This design was run with a modified .lib file in place of the original IHP SG13G2 PDK's. Gate delays, capacitances and power were changed (see the excerpt below), so these are not the results of the original IHP SG13G2. The PDK's .lef, .gds and wire RC files are unchanged.

## config.mk

```make
export PLATFORM = ihp-sg13g2
export DESIGN_NAME = reg_read_arbiter
export DESIGN_NICKNAME = d
export VERILOG_FILES = /design/src/rtl/reg_read_arbiter.sv
export SDC_FILE = /design/constraint.sdc
export NUM_CORES = 1
export LEC_CHECK = 0
export BUFFER_PORTS_ARGS = -buffer_cell sg13g2_buf_4
export CAP_MARGIN = 15
export CORE_ASPECT_RATIO = 1.1
export CORE_MARGIN = 24
export CORE_UTILIZATION = 47
export DETAILED_ROUTE_END_ITERATION = 16
export LIB_FILES = /design/modified/sg13g2_stdcell_typ_1p20V_25C.lib
export PLACE_DENSITY = 0.9
export SLEW_MARGIN = 10
export SYNTH_ARGS = -nofsm -noshare
export SYNTH_HDL_FRONTEND = slang
export SYNTH_SLANG_ARGS = --single-unit
```

## constraint.sdc

```tcl
create_clock -name Clk -period 1.6 [get_ports Clk]
set_clock_uncertainty 0.05 [all_clocks]
set_input_delay 0 -clock Clk [delete_from_list [all_inputs] [get_ports Clk]]
set_output_delay 0 -clock Clk [all_outputs]
set_load 0.1 [all_outputs]
```

## src/rtl/reg_read_arbiter.sv

```systemverilog
// Two-client read arbiter for a shared register: round-robin grant, snapshot, 4-phase ack.
// Latency: request sampled to ack is 2 cycles; a new request is held off while Busy is high.
module reg_read_arbiter #(
  parameter int WIDTH = 32,
  parameter int CNT_W = 16
) (
  input  logic             Clk,
  input  logic             Reset,
  input  logic [WIDTH-1:0] REG_IN,
  input  logic             Req,
  input  logic             Req2,
  output logic [WIDTH-1:0] OUT,
  output logic             Ack,
  output logic             Ack2,
  output logic             Busy,
  output logic [CNT_W-1:0] RdCount
);

  typedef enum logic [1:0] {
    S_IDLE      = 2'd0,
    S_SAMPLE    = 2'd1,
    S_ACK       = 2'd2,
    S_WAIT_DROP = 2'd3
  } state_t;

  localparam logic [1:0] CLIENT1 = 2'd1;
  localparam logic [1:0] CLIENT2 = 2'd2;

  state_t           r_state;
  logic [1:0]       r_grant;
  logic [1:0]       r_last;
  logic [WIDTH-1:0] r_out;
  logic             r_ack;
  logic             r_ack2;
  logic             r_busy;
  logic [CNT_W-1:0] r_cnt;

  logic             w_gnt_req;
  logic [1:0]       w_pick;

  assign w_gnt_req = (r_grant == CLIENT1) ? Req : Req2;

  // On a tie the client that was not served last wins, so neither can starve.
  always_comb begin
    w_pick = CLIENT1;
    if (Req && Req2) begin
      w_pick = (r_last == CLIENT1) ? CLIENT2 : CLIENT1;
    end else if (Req2) begin
      w_pick = CLIENT2;
    end
  end

  always_ff @(posedge Clk) begin
    if (Reset) begin
      r_state <= S_IDLE;
      r_grant <= CLIENT1;
      r_last  <= CLIENT2;
      r_out   <= '0;
      r_ack   <= 1'b0;
      r_ack2  <= 1'b0;
      r_busy  <= 1'b0;
      r_cnt   <= '0;
    end else begin
      case (r_state)
        S_IDLE: begin
          if (Req || Req2) begin
            r_grant <= w_pick;
            r_busy  <= 1'b1;
            r_state <= S_SAMPLE;
          end
        end
        S_SAMPLE: begin
          r_out   <= REG_IN;
          r_ack   <= (r_grant == CLIENT1);
          r_ack2  <= (r_grant == CLIENT2);
          r_state <= S_ACK;
        end
        S_ACK: begin
          r_ack   <= 1'b0;
          r_ack2  <= 1'b0;
          r_last  <= r_grant;
          r_cnt   <= r_cnt + {{(CNT_W-1){1'b0}}, 1'b1};
          if (!w_gnt_req) begin
            r_busy  <= 1'b0;
            r_state <= S_IDLE;
          end else begin
            r_state <= S_WAIT_DROP;
          end
        end
        S_WAIT_DROP: begin
          if (!w_gnt_req) begin
            r_busy  <= 1'b0;
            r_state <= S_IDLE;
          end
        end
        default: begin
          r_ack   <= 1'b0;
          r_ack2  <= 1'b0;
          r_busy  <= 1'b0;
          r_state <= S_IDLE;
        end
      endcase
    end
  end

  assign OUT     = r_out;
  assign Ack     = r_ack;
  assign Ack2    = r_ack2;
  assign Busy    = r_busy;
  assign RdCount = r_cnt;

endmodule

```

## ihp-sg13g2_excerpts/config.mk

```make
# From ihp-sg13g2/config.mk (excerpt)
# A value set with ?= is a default, which the design's own settings replace.
export DONT_USE_CELLS += \
sg13g2_lgcp_1 \
sg13g2_sighold \
sg13g2_slgcp_1 \
sg13g2_dfrbp_2
export MIN_ROUTING_LAYER    ?= Metal2
export MAX_ROUTING_LAYER    ?= Metal5
```

## ihp-sg13g2_excerpts/tech.lef

```lef
# From ihp-sg13g2/lef/sg13g2_tech.lef (excerpt)
LAYER Metal2
  TYPE ROUTING ;
  DIRECTION VERTICAL ;
  PITCH 0.48 ;
  WIDTH 0.20 ;
END Metal2
LAYER Metal3
  TYPE ROUTING ;
  DIRECTION HORIZONTAL ;
  PITCH 0.42 ;
  WIDTH 0.20 ;
END Metal3
LAYER Metal4
  TYPE ROUTING ;
  DIRECTION VERTICAL ;
  PITCH 0.48 ;
  WIDTH 0.20 ;
END Metal4
LAYER Metal5
  TYPE ROUTING ;
  DIRECTION HORIZONTAL ;
  PITCH 0.42 ;
  WIDTH 0.20 ;
END Metal5
# From ihp-sg13g2/lef/sg13g2_stdcell.lef (excerpt)
SITE CoreSite
  CLASS CORE ;
  SIZE 0.48 BY 3.78 ;
END CoreSite
```

## ihp-sg13g2_excerpts/setRC.tcl

```tcl
# From ihp-sg13g2/setRC.tcl (excerpt)
# Resistance in kohm and capacitance in pF, per um of wire. Final timing uses extracted values instead.
set_layer_rc -layer Metal2 -resistance 2.53519E-03 -capacitance 1.69121E-04
set_layer_rc -layer Metal3 -resistance 1.54329E-03 -capacitance 1.82832E-04
set_layer_rc -layer Metal4 -resistance 6.31424E-04 -capacitance 1.66454E-04
set_layer_rc -layer Metal5 -resistance 6.84051E-04 -capacitance 8.57431E-05
set_wire_rc -signal -resistance 2.07259E-03 -capacitance 1.73072E-04
set_wire_rc -clock -resistance 2.48603E-03 -capacitance 1.44812E-04
```

## ihp-sg13g2_excerpts/modified/cells.lib

```liberty
/* modified .lib (not the original values) */
/* An excerpt, not the whole library; the values are the modified ones that the flow read. It holds,
   for a selection of cell families, the type with the most instances after synthesis. Some cells of
   the worst setup path after layout are included. Delay tables are given for some arcs of that
   path, cut to the rows and columns near its slews and loads. The other tables are samples, cut to
   their first index points. Everything else is left out. */
/* /design/modified/sg13g2_stdcell_typ_1p20V_25C.lib (modified) */
library (sg13g2_stdcell_typ_1p20V_25C) {
  delay_model : table_lookup;
  capacitive_load_unit (1,pf);
  leakage_power_unit : "1pW";
  time_unit : "1ns";
  voltage_unit : "1V";
  input_threshold_pct_fall : 50;
  input_threshold_pct_rise : 50;
  nom_voltage : 1.2;
  output_threshold_pct_fall : 50;
  output_threshold_pct_rise : 50;
  slew_lower_threshold_pct_fall : 20;
  slew_lower_threshold_pct_rise : 20;
  slew_upper_threshold_pct_fall : 80;
  slew_upper_threshold_pct_rise : 80;
  power_lut_template (POWER_7x7ds1) {
    variable_1 : input_transition_time;
    variable_2 : total_output_net_capacitance;
  }
  lu_table_template (TIMING_DELAY_7x7ds1) {
    variable_1 : input_net_transition;
    variable_2 : total_output_net_capacitance;
  }
  power_lut_template (passive_POWER_7x1ds1) {
    variable_1 : input_transition_time;
  }
  cell (sg13g2_a21oi_1) {
    area : 9.072;
    cell_leakage_power : 153.399;
    pin (Y) {
      direction : "output";
      function : "!((A1*A2)+B1)";
      timing () {
        related_pin : "A2";
        timing_sense : negative_unate;
        timing_type : combinational;
        cell_rise (TIMING_DELAY_7x7ds1) {
          index_1 ("0.174, 0.3294, 0.6408");
          index_2 ("0.001, 0.0234");
          values ( \
            "0.120163, 0.296971", \
            "0.146832, 0.355868", \
            "0.179519, 0.450439" \
          );
        }
      }
      internal_power () {
        related_pin : "B1";
        rise_power (POWER_7x7ds1) {
          index_1 ("0.0186, 0.0966, 0.174");
          index_2 ("0.001, 0.0234");
          values ( \
            "0.00288826, 0.00346453", \
            "0.00281171, 0.00314401", \
            "0.00301004, 0.00304542" \
          );
        }
      }
    }
    pin (A1) {
      direction : "input";
      capacitance : 0.0030742;
      rise_capacitance : 0.00304564;
      fall_capacitance : 0.00310276;
    }
    pin (A2) {
      direction : "input";
      capacitance : 0.00311048;
      rise_capacitance : 0.00315774;
      fall_capacitance : 0.00306322;
    }
    pin (B1) {
      direction : "input";
      capacitance : 0.00293586;
      rise_capacitance : 0.00300778;
      fall_capacitance : 0.00286395;
    }
  }
  cell (sg13g2_and2_1) {
    area : 9.072;
    cell_leakage_power : 323.384;
    pin (X) {
      direction : "output";
      function : "(A*B)";
    }
    pin (A) {
      direction : "input";
      capacitance : 0.00233916;
      rise_capacitance : 0.00234082;
      fall_capacitance : 0.00233748;
    }
    pin (B) {
      direction : "input";
      capacitance : 0.00233323;
      rise_capacitance : 0.00238234;
      fall_capacitance : 0.00228412;
    }
  }
  cell (sg13g2_and2_2) {
    area : 10.8864;
    pin (X) {
      direction : "output";
      function : "(A*B)";
      timing () {
        related_pin : "B";
        timing_sense : positive_unate;
        timing_type : combinational;
        cell_rise (TIMING_DELAY_7x7ds1) {
          index_1 ("0.0186, 0.0966");
          index_2 ("0.001, 0.0468");
          values ( \
            "0.151168, 0.287382", \
            "0.209975, 0.347424" \
          );
        }
      }
    }
    pin (A) {
      direction : "input";
      capacitance : 0.00233555;
      rise_capacitance : 0.00233923;
      fall_capacitance : 0.00233186;
    }
    pin (B) {
      direction : "input";
      capacitance : 0.00234896;
      rise_capacitance : 0.0024025;
      fall_capacitance : 0.00229543;
    }
  }
  cell (sg13g2_and4_1) {
    area : 14.5152;
    pin (X) {
      direction : "output";
      function : "(A*B*C*D)";
      timing () {
        related_pin : "D";
        timing_sense : positive_unate;
        timing_type : combinational;
        cell_rise (TIMING_DELAY_7x7ds1) {
          index_1 ("0.0186, 0.0966");
          index_2 ("0.001, 0.0234, 0.039");
          values ( \
            "0.244421, 0.389401, 0.469074", \
            "0.293333, 0.438984, 0.518434" \
          );
        }
      }
    }
    pin (A) {
      direction : "input";
      capacitance : 0.00218019;
      rise_capacitance : 0.00216789;
      fall_capacitance : 0.00219249;
    }
    pin (B) {
      direction : "input";
      capacitance : 0.00229613;
      rise_capacitance : 0.00232784;
      fall_capacitance : 0.00226441;
    }
    pin (C) {
      direction : "input";
      capacitance : 0.00229189;
      rise_capacitance : 0.00233217;
      fall_capacitance : 0.00225162;
    }
    pin (D) {
      direction : "input";
      capacitance : 0.00229922;
      rise_capacitance : 0.00234818;
      fall_capacitance : 0.00225025;
    }
  }
  cell (sg13g2_buf_1) {
    area : 7.2576;
    cell_leakage_power : 176.507;
    pin (X) {
      direction : "output";
      function : "A";
    }
    pin (A) {
      direction : "input";
      capacitance : 0.00172018;
      rise_capacitance : 0.00174247;
      fall_capacitance : 0.00169788;
    }
  }
  cell (sg13g2_buf_8) {
    area : 23.5872;
    pin (X) {
      direction : "output";
      function : "A";
      timing () {
        related_pin : "A";
        timing_sense : positive_unate;
        timing_type : combinational;
        cell_rise (TIMING_DELAY_7x7ds1) {
          index_1 ("0.0966, 0.174");
          index_2 ("0.001, 0.1872");
          values ( \
            "0.10211, 0.182788", \
            "0.128921, 0.211739" \
          );
        }
      }
    }
    pin (A) {
      direction : "input";
      capacitance : 0.00650999;
      rise_capacitance : 0.00661873;
      fall_capacitance : 0.00640127;
    }
  }
  cell (sg13g2_dfrbpq_1) {
    area : 48.9888;
    cell_leakage_power : 740.248;
    pin (Q) {
      direction : "output";
      function : "IQ";
    }
    pin (CLK) {
      direction : "input";
      capacitance : 0.00243732;
      rise_capacitance : 0.00261303;
      fall_capacitance : 0.00223232;
      internal_power () {
        rise_power (passive_POWER_7x1ds1) {
          index_1 ("0.0186, 0.0966");
          values ( \
            "0.00850604, 0.00820859" \
          );
        }
      }
    }
    pin (D) {
      direction : "input";
      capacitance : 0.00124927;
      rise_capacitance : 0.00124039;
      fall_capacitance : 0.00125815;
    }
    pin (RESET_B) {
      direction : "input";
      capacitance : 0.00447626;
      rise_capacitance : 0.004485;
      fall_capacitance : 0.00446897;
    }
    ff (IQ,IQN) {
      clear : "RESET_B'";
      clocked_on : "CLK";
      next_state : "D";
    }
  }
  cell (sg13g2_dfrbpq_2) {
    area : 50.8032;
    pin (Q) {
      direction : "output";
      function : "IQ";
      timing () {
        related_pin : "CLK";
        timing_sense : non_unate;
        timing_type : rising_edge;
        cell_rise (TIMING_DELAY_7x7ds1) {
          index_1 ("0.0186, 0.0966");
          index_2 ("0.001, 0.0468");
          values ( \
            "0.274666, 0.392362", \
            "0.336246, 0.453927" \
          );
        }
      }
    }
    pin (CLK) {
      direction : "input";
      capacitance : 0.00244557;
      rise_capacitance : 0.00262158;
      fall_capacitance : 0.00224022;
    }
    pin (D) {
      direction : "input";
      capacitance : 0.00125249;
      rise_capacitance : 0.00124373;
      fall_capacitance : 0.00126125;
    }
    pin (RESET_B) {
      direction : "input";
      capacitance : 0.00451503;
      rise_capacitance : 0.00452415;
      fall_capacitance : 0.00450744;
    }
    ff (IQ,IQN) {
      clear : "RESET_B'";
      clocked_on : "CLK";
      next_state : "D";
    }
  }
  cell (sg13g2_inv_1) {
    area : 5.4432;
    cell_leakage_power : 91.9847;
    pin (Y) {
      direction : "output";
      function : "!(A)";
      timing () {
        related_pin : "A";
        timing_sense : negative_unate;
        timing_type : combinational;
        cell_rise (TIMING_DELAY_7x7ds1) {
          index_1 ("0.0186, 0.0966, 0.174");
          index_2 ("0.001, 0.0234, 0.039");
          values ( \
            "0.0355769, 0.146872, 0.221677", \
            "0.0689118, 0.220366, 0.298152", \
            "0.0855646, 0.278582, 0.36544" \
          );
        }
      }
    }
    pin (A) {
      direction : "input";
      capacitance : 0.0025807;
      rise_capacitance : 0.00262728;
      fall_capacitance : 0.00253414;
    }
  }
  cell (sg13g2_mux2_1) {
    area : 18.144;
    cell_leakage_power : 364.582;
    pin (X) {
      direction : "output";
      function : "(!S*A0)+(S*A1)";
      timing () {
        related_pin : "A0";
        timing_sense : positive_unate;
        timing_type : combinational;
        cell_rise (TIMING_DELAY_7x7ds1) {
          index_1 ("0.0186, 0.0966, 0.174");
          index_2 ("0.001, 0.0234, 0.039");
          values ( \
            "0.0894269, 0.169364, 0.21961", \
            "0.129626, 0.209939, 0.260294", \
            "0.156981, 0.238305, 0.288822" \
          );
        }
      }
    }
    pin (A0) {
      direction : "input";
      capacitance : 0.00275274;
      rise_capacitance : 0.00279478;
      fall_capacitance : 0.0027107;
    }
    pin (A1) {
      direction : "input";
      capacitance : 0.00285576;
      rise_capacitance : 0.00289763;
      fall_capacitance : 0.0028139;
    }
    pin (S) {
      direction : "input";
      capacitance : 0.00499981;
      rise_capacitance : 0.00504562;
      fall_capacitance : 0.00495399;
    }
  }
  cell (sg13g2_nand2_1) {
    area : 7.2576;
    cell_leakage_power : 121.868;
    pin (Y) {
      direction : "output";
      function : "!(A*B)";
      internal_power () {
        related_pin : "B";
        rise_power (POWER_7x7ds1) {
          index_1 ("0.0186, 0.0966, 0.174");
          index_2 ("0.001, 0.0234");
          values ( \
            "0.00237851, 0.00255841", \
            "0.00219249, 0.00239242", \
            "0.00233435, 0.00231723" \
          );
        }
      }
    }
    pin (A) {
      direction : "input";
      capacitance : 0.00259734;
      rise_capacitance : 0.00263488;
      fall_capacitance : 0.0025598;
    }
    pin (B) {
      direction : "input";
      capacitance : 0.00268031;
      rise_capacitance : 0.00278643;
      fall_capacitance : 0.00257418;
    }
  }
  cell (sg13g2_nand4_1) {
    area : 10.8864;
    pin (Y) {
      direction : "output";
      function : "!(A*B*C*D)";
      timing () {
        related_pin : "A";
        timing_sense : negative_unate;
        timing_type : combinational;
        cell_fall (TIMING_DELAY_7x7ds1) {
          index_1 ("0.0186, 0.0966");
          index_2 ("0.001, 0.0234");
          values ( \
            "0.107427, 0.444075", \
            "0.156574, 0.506662" \
          );
        }
      }
    }
    pin (A) {
      direction : "input";
      capacitance : 0.00258393;
      rise_capacitance : 0.00261222;
      fall_capacitance : 0.00255562;
    }
    pin (B) {
      direction : "input";
      capacitance : 0.00270931;
      rise_capacitance : 0.00279628;
      fall_capacitance : 0.00262232;
    }
    pin (C) {
      direction : "input";
      capacitance : 0.00272616;
      rise_capacitance : 0.00282458;
      fall_capacitance : 0.00262775;
    }
    pin (D) {
      direction : "input";
      capacitance : 0.00269941;
      rise_capacitance : 0.00280914;
      fall_capacitance : 0.00258968;
    }
  }
  cell (sg13g2_nor2_1) {
    area : 7.2576;
    cell_leakage_power : 215.601;
    pin (Y) {
      direction : "output";
      function : "!(A+B)";
      timing () {
        related_pin : "A";
        timing_sense : negative_unate;
        timing_type : combinational;
        cell_rise (TIMING_DELAY_7x7ds1) {
          index_1 ("0.0186, 0.0966");
          index_2 ("0.001, 0.0234, 0.039");
          values ( \
            "0.0465622, 0.191938, 0.291593", \
            "0.0728278, 0.226484, 0.326474" \
          );
        }
      }
    }
    pin (A) {
      direction : "input";
      capacitance : 0.00276702;
      rise_capacitance : 0.00274108;
      fall_capacitance : 0.00279295;
    }
    pin (B) {
      direction : "input";
      capacitance : 0.00265634;
      rise_capacitance : 0.00272342;
      fall_capacitance : 0.00258926;
    }
  }
  cell (sg13g2_o21ai_1) {
    area : 9.072;
    cell_leakage_power : 189.96;
    pin (Y) {
      direction : "output";
      function : "!((A1+A2)*B1)";
      timing () {
        related_pin : "A1";
        timing_sense : negative_unate;
        timing_type : combinational;
        cell_rise (TIMING_DELAY_7x7ds1) {
          index_1 ("0.0186, 0.0966, 0.174");
          index_2 ("0.001, 0.0234, 0.039");
          values ( \
            "0.114967, 0.384638, 0.569292", \
            "0.163999, 0.440375, 0.625516", \
            "0.19588, 0.488076, 0.673894" \
          );
        }
      }
    }
    pin (A1) {
      direction : "input";
      capacitance : 0.00316926;
      rise_capacitance : 0.00325633;
      fall_capacitance : 0.00308218;
    }
    pin (A2) {
      direction : "input";
      capacitance : 0.00314016;
      rise_capacitance : 0.00331589;
      fall_capacitance : 0.00296444;
    }
    pin (B1) {
      direction : "input";
      capacitance : 0.00301705;
      rise_capacitance : 0.00310164;
      fall_capacitance : 0.00293246;
    }
  }
  cell (sg13g2_or3_1) {
    area : 12.7008;
    cell_leakage_power : 162.158;
    pin (X) {
      direction : "output";
      function : "(A+B+C)";
      timing () {
        related_pin : "A";
        timing_sense : positive_unate;
        timing_type : combinational;
        cell_rise (TIMING_DELAY_7x7ds1) {
          index_1 ("0.0186, 0.0966, 0.174");
          index_2 ("0.001, 0.0234");
          values ( \
            "0.0884423, 0.18111", \
            "0.144456, 0.237663", \
            "0.182537, 0.277241" \
          );
        }
      }
    }
    pin (A) {
      direction : "input";
      capacitance : 0.00215321;
      rise_capacitance : 0.00216199;
      fall_capacitance : 0.00214444;
    }
    pin (B) {
      direction : "input";
      capacitance : 0.00209793;
      rise_capacitance : 0.00212844;
      fall_capacitance : 0.00206743;
    }
    pin (C) {
      direction : "input";
      capacitance : 0.00199456;
      rise_capacitance : 0.00207449;
      fall_capacitance : 0.00191463;
    }
  }
  cell (sg13g2_tiehi) {
    area : 7.2576;
    cell_leakage_power : 93.4864;
    pin (L_HI) {
      direction : "output";
      function : "1";
    }
  }
  cell (sg13g2_xor2_1) {
    area : 14.5152;
    cell_leakage_power : 286.466;
    pin (X) {
      direction : "output";
      function : "(A^B)";
      timing () {
        related_pin : "A";
        timing_sense : non_unate;
        timing_type : combinational;
        cell_rise (TIMING_DELAY_7x7ds1) {
          index_1 ("0.0186, 0.0966");
          index_2 ("0.001, 0.0234, 0.039");
          values ( \
            "0.0663606, 0.215454, 0.317567", \
            "0.0986937, 0.252857, 0.355303" \
          );
        }
      }
    }
    pin (A) {
      direction : "input";
      capacitance : 0.0052282;
      rise_capacitance : 0.00529042;
      fall_capacitance : 0.00516596;
    }
    pin (B) {
      direction : "input";
      capacitance : 0.00467341;
      rise_capacitance : 0.00474726;
      fall_capacitance : 0.00459955;
    }
  }
}
```

# results with the modified .lib
**The excerpt's cells in the synthesized netlist**

Instances and area:

| cell type | number | total area (um^2) |
|---|---|---|
| nand2_1 | 77 | 558.8 |
| dfrbpq_1 | 57 | 2792.4 |
| a21oi_1 | 43 | 390.1 |
| nor2_1 | 13 | 94.3 |
| buf_1 | 12 | 87.1 |
| o21ai_1 | 11 | 99.8 |
| inv_1 | 8 | 43.5 |
| nand4_1 | 5 | 54.4 |
| mux2_1 | 4 | 72.6 |
| xor2_1 | 4 | 58.1 |
| and2_1 | 4 | 36.3 |
| buf_8 | 3 | 70.8 |
| and4_1 | 3 | 43.5 |
| or3_1 | 2 | 25.4 |
| and2_2 | 1 | 10.9 |
| tiehi | 1 | 7.3 |
| other types (10) | 29 | 306.6 |
| total | 277 | 4751.8 |

**Cell delays on the worst setup path of the routed design**

Loads are pin plus wire capacitance. Wire resistance can move a delay away from a plain table lookup.

- Kind: flip-flop to flip-flop
- Clock arrival at the launching flip-flop: 0.3253 ns

Arc by arc:

| cell type | pins | edge in and out | wire delay to the input (ns) | input slew (ns) | load capacitance (pF) | cell delay (ns) | output arrival (ns) |
|---|---|---|---|---|---|---|---|
| dfrbpq_2 | CLK->Q | rise->rise | 0.0000 | 0.0338 | 0.0062 | 0.3000 | 0.6253 |
| and2_2 | B->X | rise->rise | 0.0000 | 0.0463 | 0.0160 | 0.2168 | 0.8422 |
| and4_1 | D->X | rise->rise | 0.0001 | 0.0864 | 0.0078 | 0.3313 | 1.1736 |
| buf_8 | A->X | rise->rise | 0.0000 | 0.0980 | 0.0360 | 0.1176 | 1.2912 |
| nand4_1 | A->Y | rise->fall | 0.0007 | 0.0366 | 0.0063 | 0.1996 | 1.4915 |
| a21oi_1 | A2->Y | fall->rise | 0.0001 | 0.2037 | 0.0033 | 0.1442 | 1.6358 |

- Arrival time: 1.6358 ns
- Required time: 1.6548 ns
- Path slack: 0.0190 ns

# results with the modified .lib
==> metrics.md <==
| Metric | Value |
|---|---|
| First-pass DRT Iterations | 4 |
| Clock sinks | 57 |
| Share of layout cells above drive strength 1 | 27.5% |
| Die W | 144 µm |
| Starting DRT DRC Count | 225 |
| DRC viols | 0 |
| Slowest CP cell | and4_1 |
| Final antenna-violating net count | 0 |
| # IOs | 87 |
| Vias per cell | 5.42 |
| Final instance area | 7820 µm² |
| N_diodes | 0 |
| Worst VDD drop | 6.32 mV |
| Setup TNS | 0 ps |
| Unrepaired setup endpoints after global routing | true |
| CTS clk-pin slew, worst paths | 30 ps |
| Worst hold path class | input pin to flip-flop |
| Final HPWL DP | 8.79 mm |
| H-tree depth | 4 |
| Top_reg_cell synth | dfrbpq_1 |
| Power density cells | 440 nW/µm² |
| Minimum clock period after layout | 1580 ps |
| Slew Viols, Final | 0 |
| Outcome | finished, violations left |
| Syn avg cell area | 17.2 µm² |
| Total Nets Final | 547 |
| Reg2Reg Capture Point | RdCount[10] |
| Worst Reg-to-Reg Cells | 5 |
| IO buf count | 86 |
| Area grow syn2layout | 64.5% |
| Total GRT Usage | 8.39% |
| Sequential area share after synthesis | 58.8% |
| Synth Register Bits | 57 |
| Worst endpoint data arrival time | 1640 ps |
| Drt wl/cell | 28.0 µm |
| Placed cell area | 6550 µm² |
| Pin count of the biggest net entering global routing | 17 |
| Yosys cell types | 26 |
| Leak | 311 nW |
| CTS tree | built |
| Fin. Hold Viols | 0 |
| Violated checks | fanout limit |
| Max_slew headroom | 89.7% |
| Cell Area, Synth | 4750 µm² |
| Slew @ Worst Pin | 257 ps |
| Routed WL | 14.7 mm |
| Cell chain of the critical path | and2_2, and4_1, buf_8, nand4_1, a21oi_1 |
| Vias in the first global route | 2710 |
| CTS Buf Count | 17 |
| Max clock buf depth | 2 |
| Cells after synthesis | 277 |
| Max_cap viols | 0 |
| Worst-Skew Late Latency | 330 ps |
| Maximum clock rate | 0.633 GHz |
| Tap cells | 0 |
| First-pass GRT wire length | 19.8 mm |
| Initial core utilization | 48.7% |
| Worst-path maximum fanout | 8 |
| CTS root buf | buf_4 |
| CP max stage delay | 330 ps |
| # rows | 27 |
| CP startpoint kind | flip-flop |
| Crit. End Element | flip-flop |
| Core area | 9750 µm² |
| Period utilization | 98.8% |
| Critical path class | flip-flop to flip-flop |
| Die ar. | 22100 µm² |
| Synth warn | 1 |
| Total number of vias | 2841 |
| Die height | 153 µm |
| Gpl congestion | 0.543 |
| Setup Viol. Count Final | 0 |
| Worst setup path startpoint | RdCount[0] |
| GRT Residual Overflow | 0 |
| Worst setup path endpoint | RdCount[10] |
| Worst R2R Setup Slack | 20 ps |
| Pins over their fanout limit | 1 |
| Final core occ | 80.2% |
| Initial antenna violation count | 0 |
| Crit Reg-Reg Startpoint | RdCount[0] |
| Required @ worst endpoint | 1650 ps |
[worst max-delay path, delay by kind of cell, from the launching register on]
family,cells,cell delay (ps)
buf+inv,1,120
flops,1,300
simple gates,3,750
compound gates,1,140
[flip-flops by register name (all words and copies together), names as in the netlist]
register,count
Busy,1
r_grant,2
Ack,1
OUT,32
r_state,2
r_last,2
RdCount,16
Ack2,1
[timing repair]
| action | CTS | global route |
|---|---|---|
| pin swaps | 7 | 18 |
| resized for setup | 3 | 21 |
| endpoints found under the setup margin | 6 | 42 |
| hold endpoints to repair | 41 | 0 |
| hold buffers | 36 | 0 |
| setup buffers | 2 | 11 |
[power by group]
part           switching, mW  internal (mW)  total, mW
sequential            0.0308           1.56       1.59
clock                  0.421          0.805       1.23
combinational          0.403          0.225      0.628
[through the flow]
stage / hold slack [ps] / power, mW / std cells / setup WS, ps
after floorplan: 122 / 1.95 / 333 / -327
after global placement: 138 / 2.12 / 443 / 23.4
after detailed placement: 142 / 2.13 / 443 / -71.5
after CTS: 192 / 3.38 / 513 / -7.85
after global routing: 188 / 3.57 / 524 / -56.5
final: 215 / 3.44 / 524 / 19.0
[final cells by class]
class                   count  area (µm²)
clock buffers              25         450
clock inverters             7        38.1
fillers                   364        1930
inverters                   8        43.5
multi-input cells         194        1760
flip-flops and latches     57        2820
tie cells                  57         414
repair buffers            176        2300
[synth_stat cells (2+ instances only)]
cell type,n,area share (%)
nand2_1,77,12
dfrbpq_1,57,59
a21oi_1,43,8.2
nor2_1,13,2.0
buf_1,12,1.8
o21ai_1,11,2.1
inv_1,8,0.92
nor2b_1,6,1.1
nand2b_1,5,0.95
nand3_1,5,0.95
nand4_1,5,1.1
and2_1,4,0.76
mux2_1,4,1.5
xor2_1,4,1.2
and4_1,3,0.92
buf_8,3,1.5
nand3b_1,3,0.80
a22oi_1,2,0.46
buf_4,2,0.61
nor3_1,2,0.38
or3_1,2,0.53
xnor2_1,2,0.61
[cells in the final DEF, fill, tap and decap left out, types with 7 or more instances in the layout]
cell and n:
nor2_1 13, dfrbpq_2 13, tiehi 57, o21ai_1 11
dfrbpq_1 44, dlygate4sd3_1 36, buf_1 46, buf_8 18
nand2_1 70, inv_1 15, nand2_2 7, buf_2 12
a21oi_1 43, buf_4 89
[worst min-delay path by stage]
stage	endpoint	startpoint	slack, ps	cells after the start
6_report	RdCount[4]	Reset	220	3
5_1_grt	RdCount[2]	Reset	190	3
4_1_cts	RdCount[2]	Reset	190	3
3_5_place_dp	RdCount[2]	Reset	140	2
3_3_place_gp	RdCount[2]	Reset	140	2
2_1_floorplan	OUT[0]	REG_IN[0]	120	2
[cell families after synthesis]
logic type | count (synthesis) | share of synthesized area (%)
simple gates | 127 | 21.8
compound gates | 57 | 11.0
flops | 57 | 58.8
buf+inv | 25 | 4.85
xor+xnor | 6 | 1.83
mux | 4 | 1.53
other cells | 1 | 0.153
[routing by layer]
metal	GRT usage [%]	vias to the layer above	wire, µm
Metal1	-	1387	-
Metal2	22.3	1306	7610
Metal3	11.7	148	6020
Metal4	0.719	0	1030
Metal5	0	-	0
Note: power is estimated with default switching activity, not from simulation.
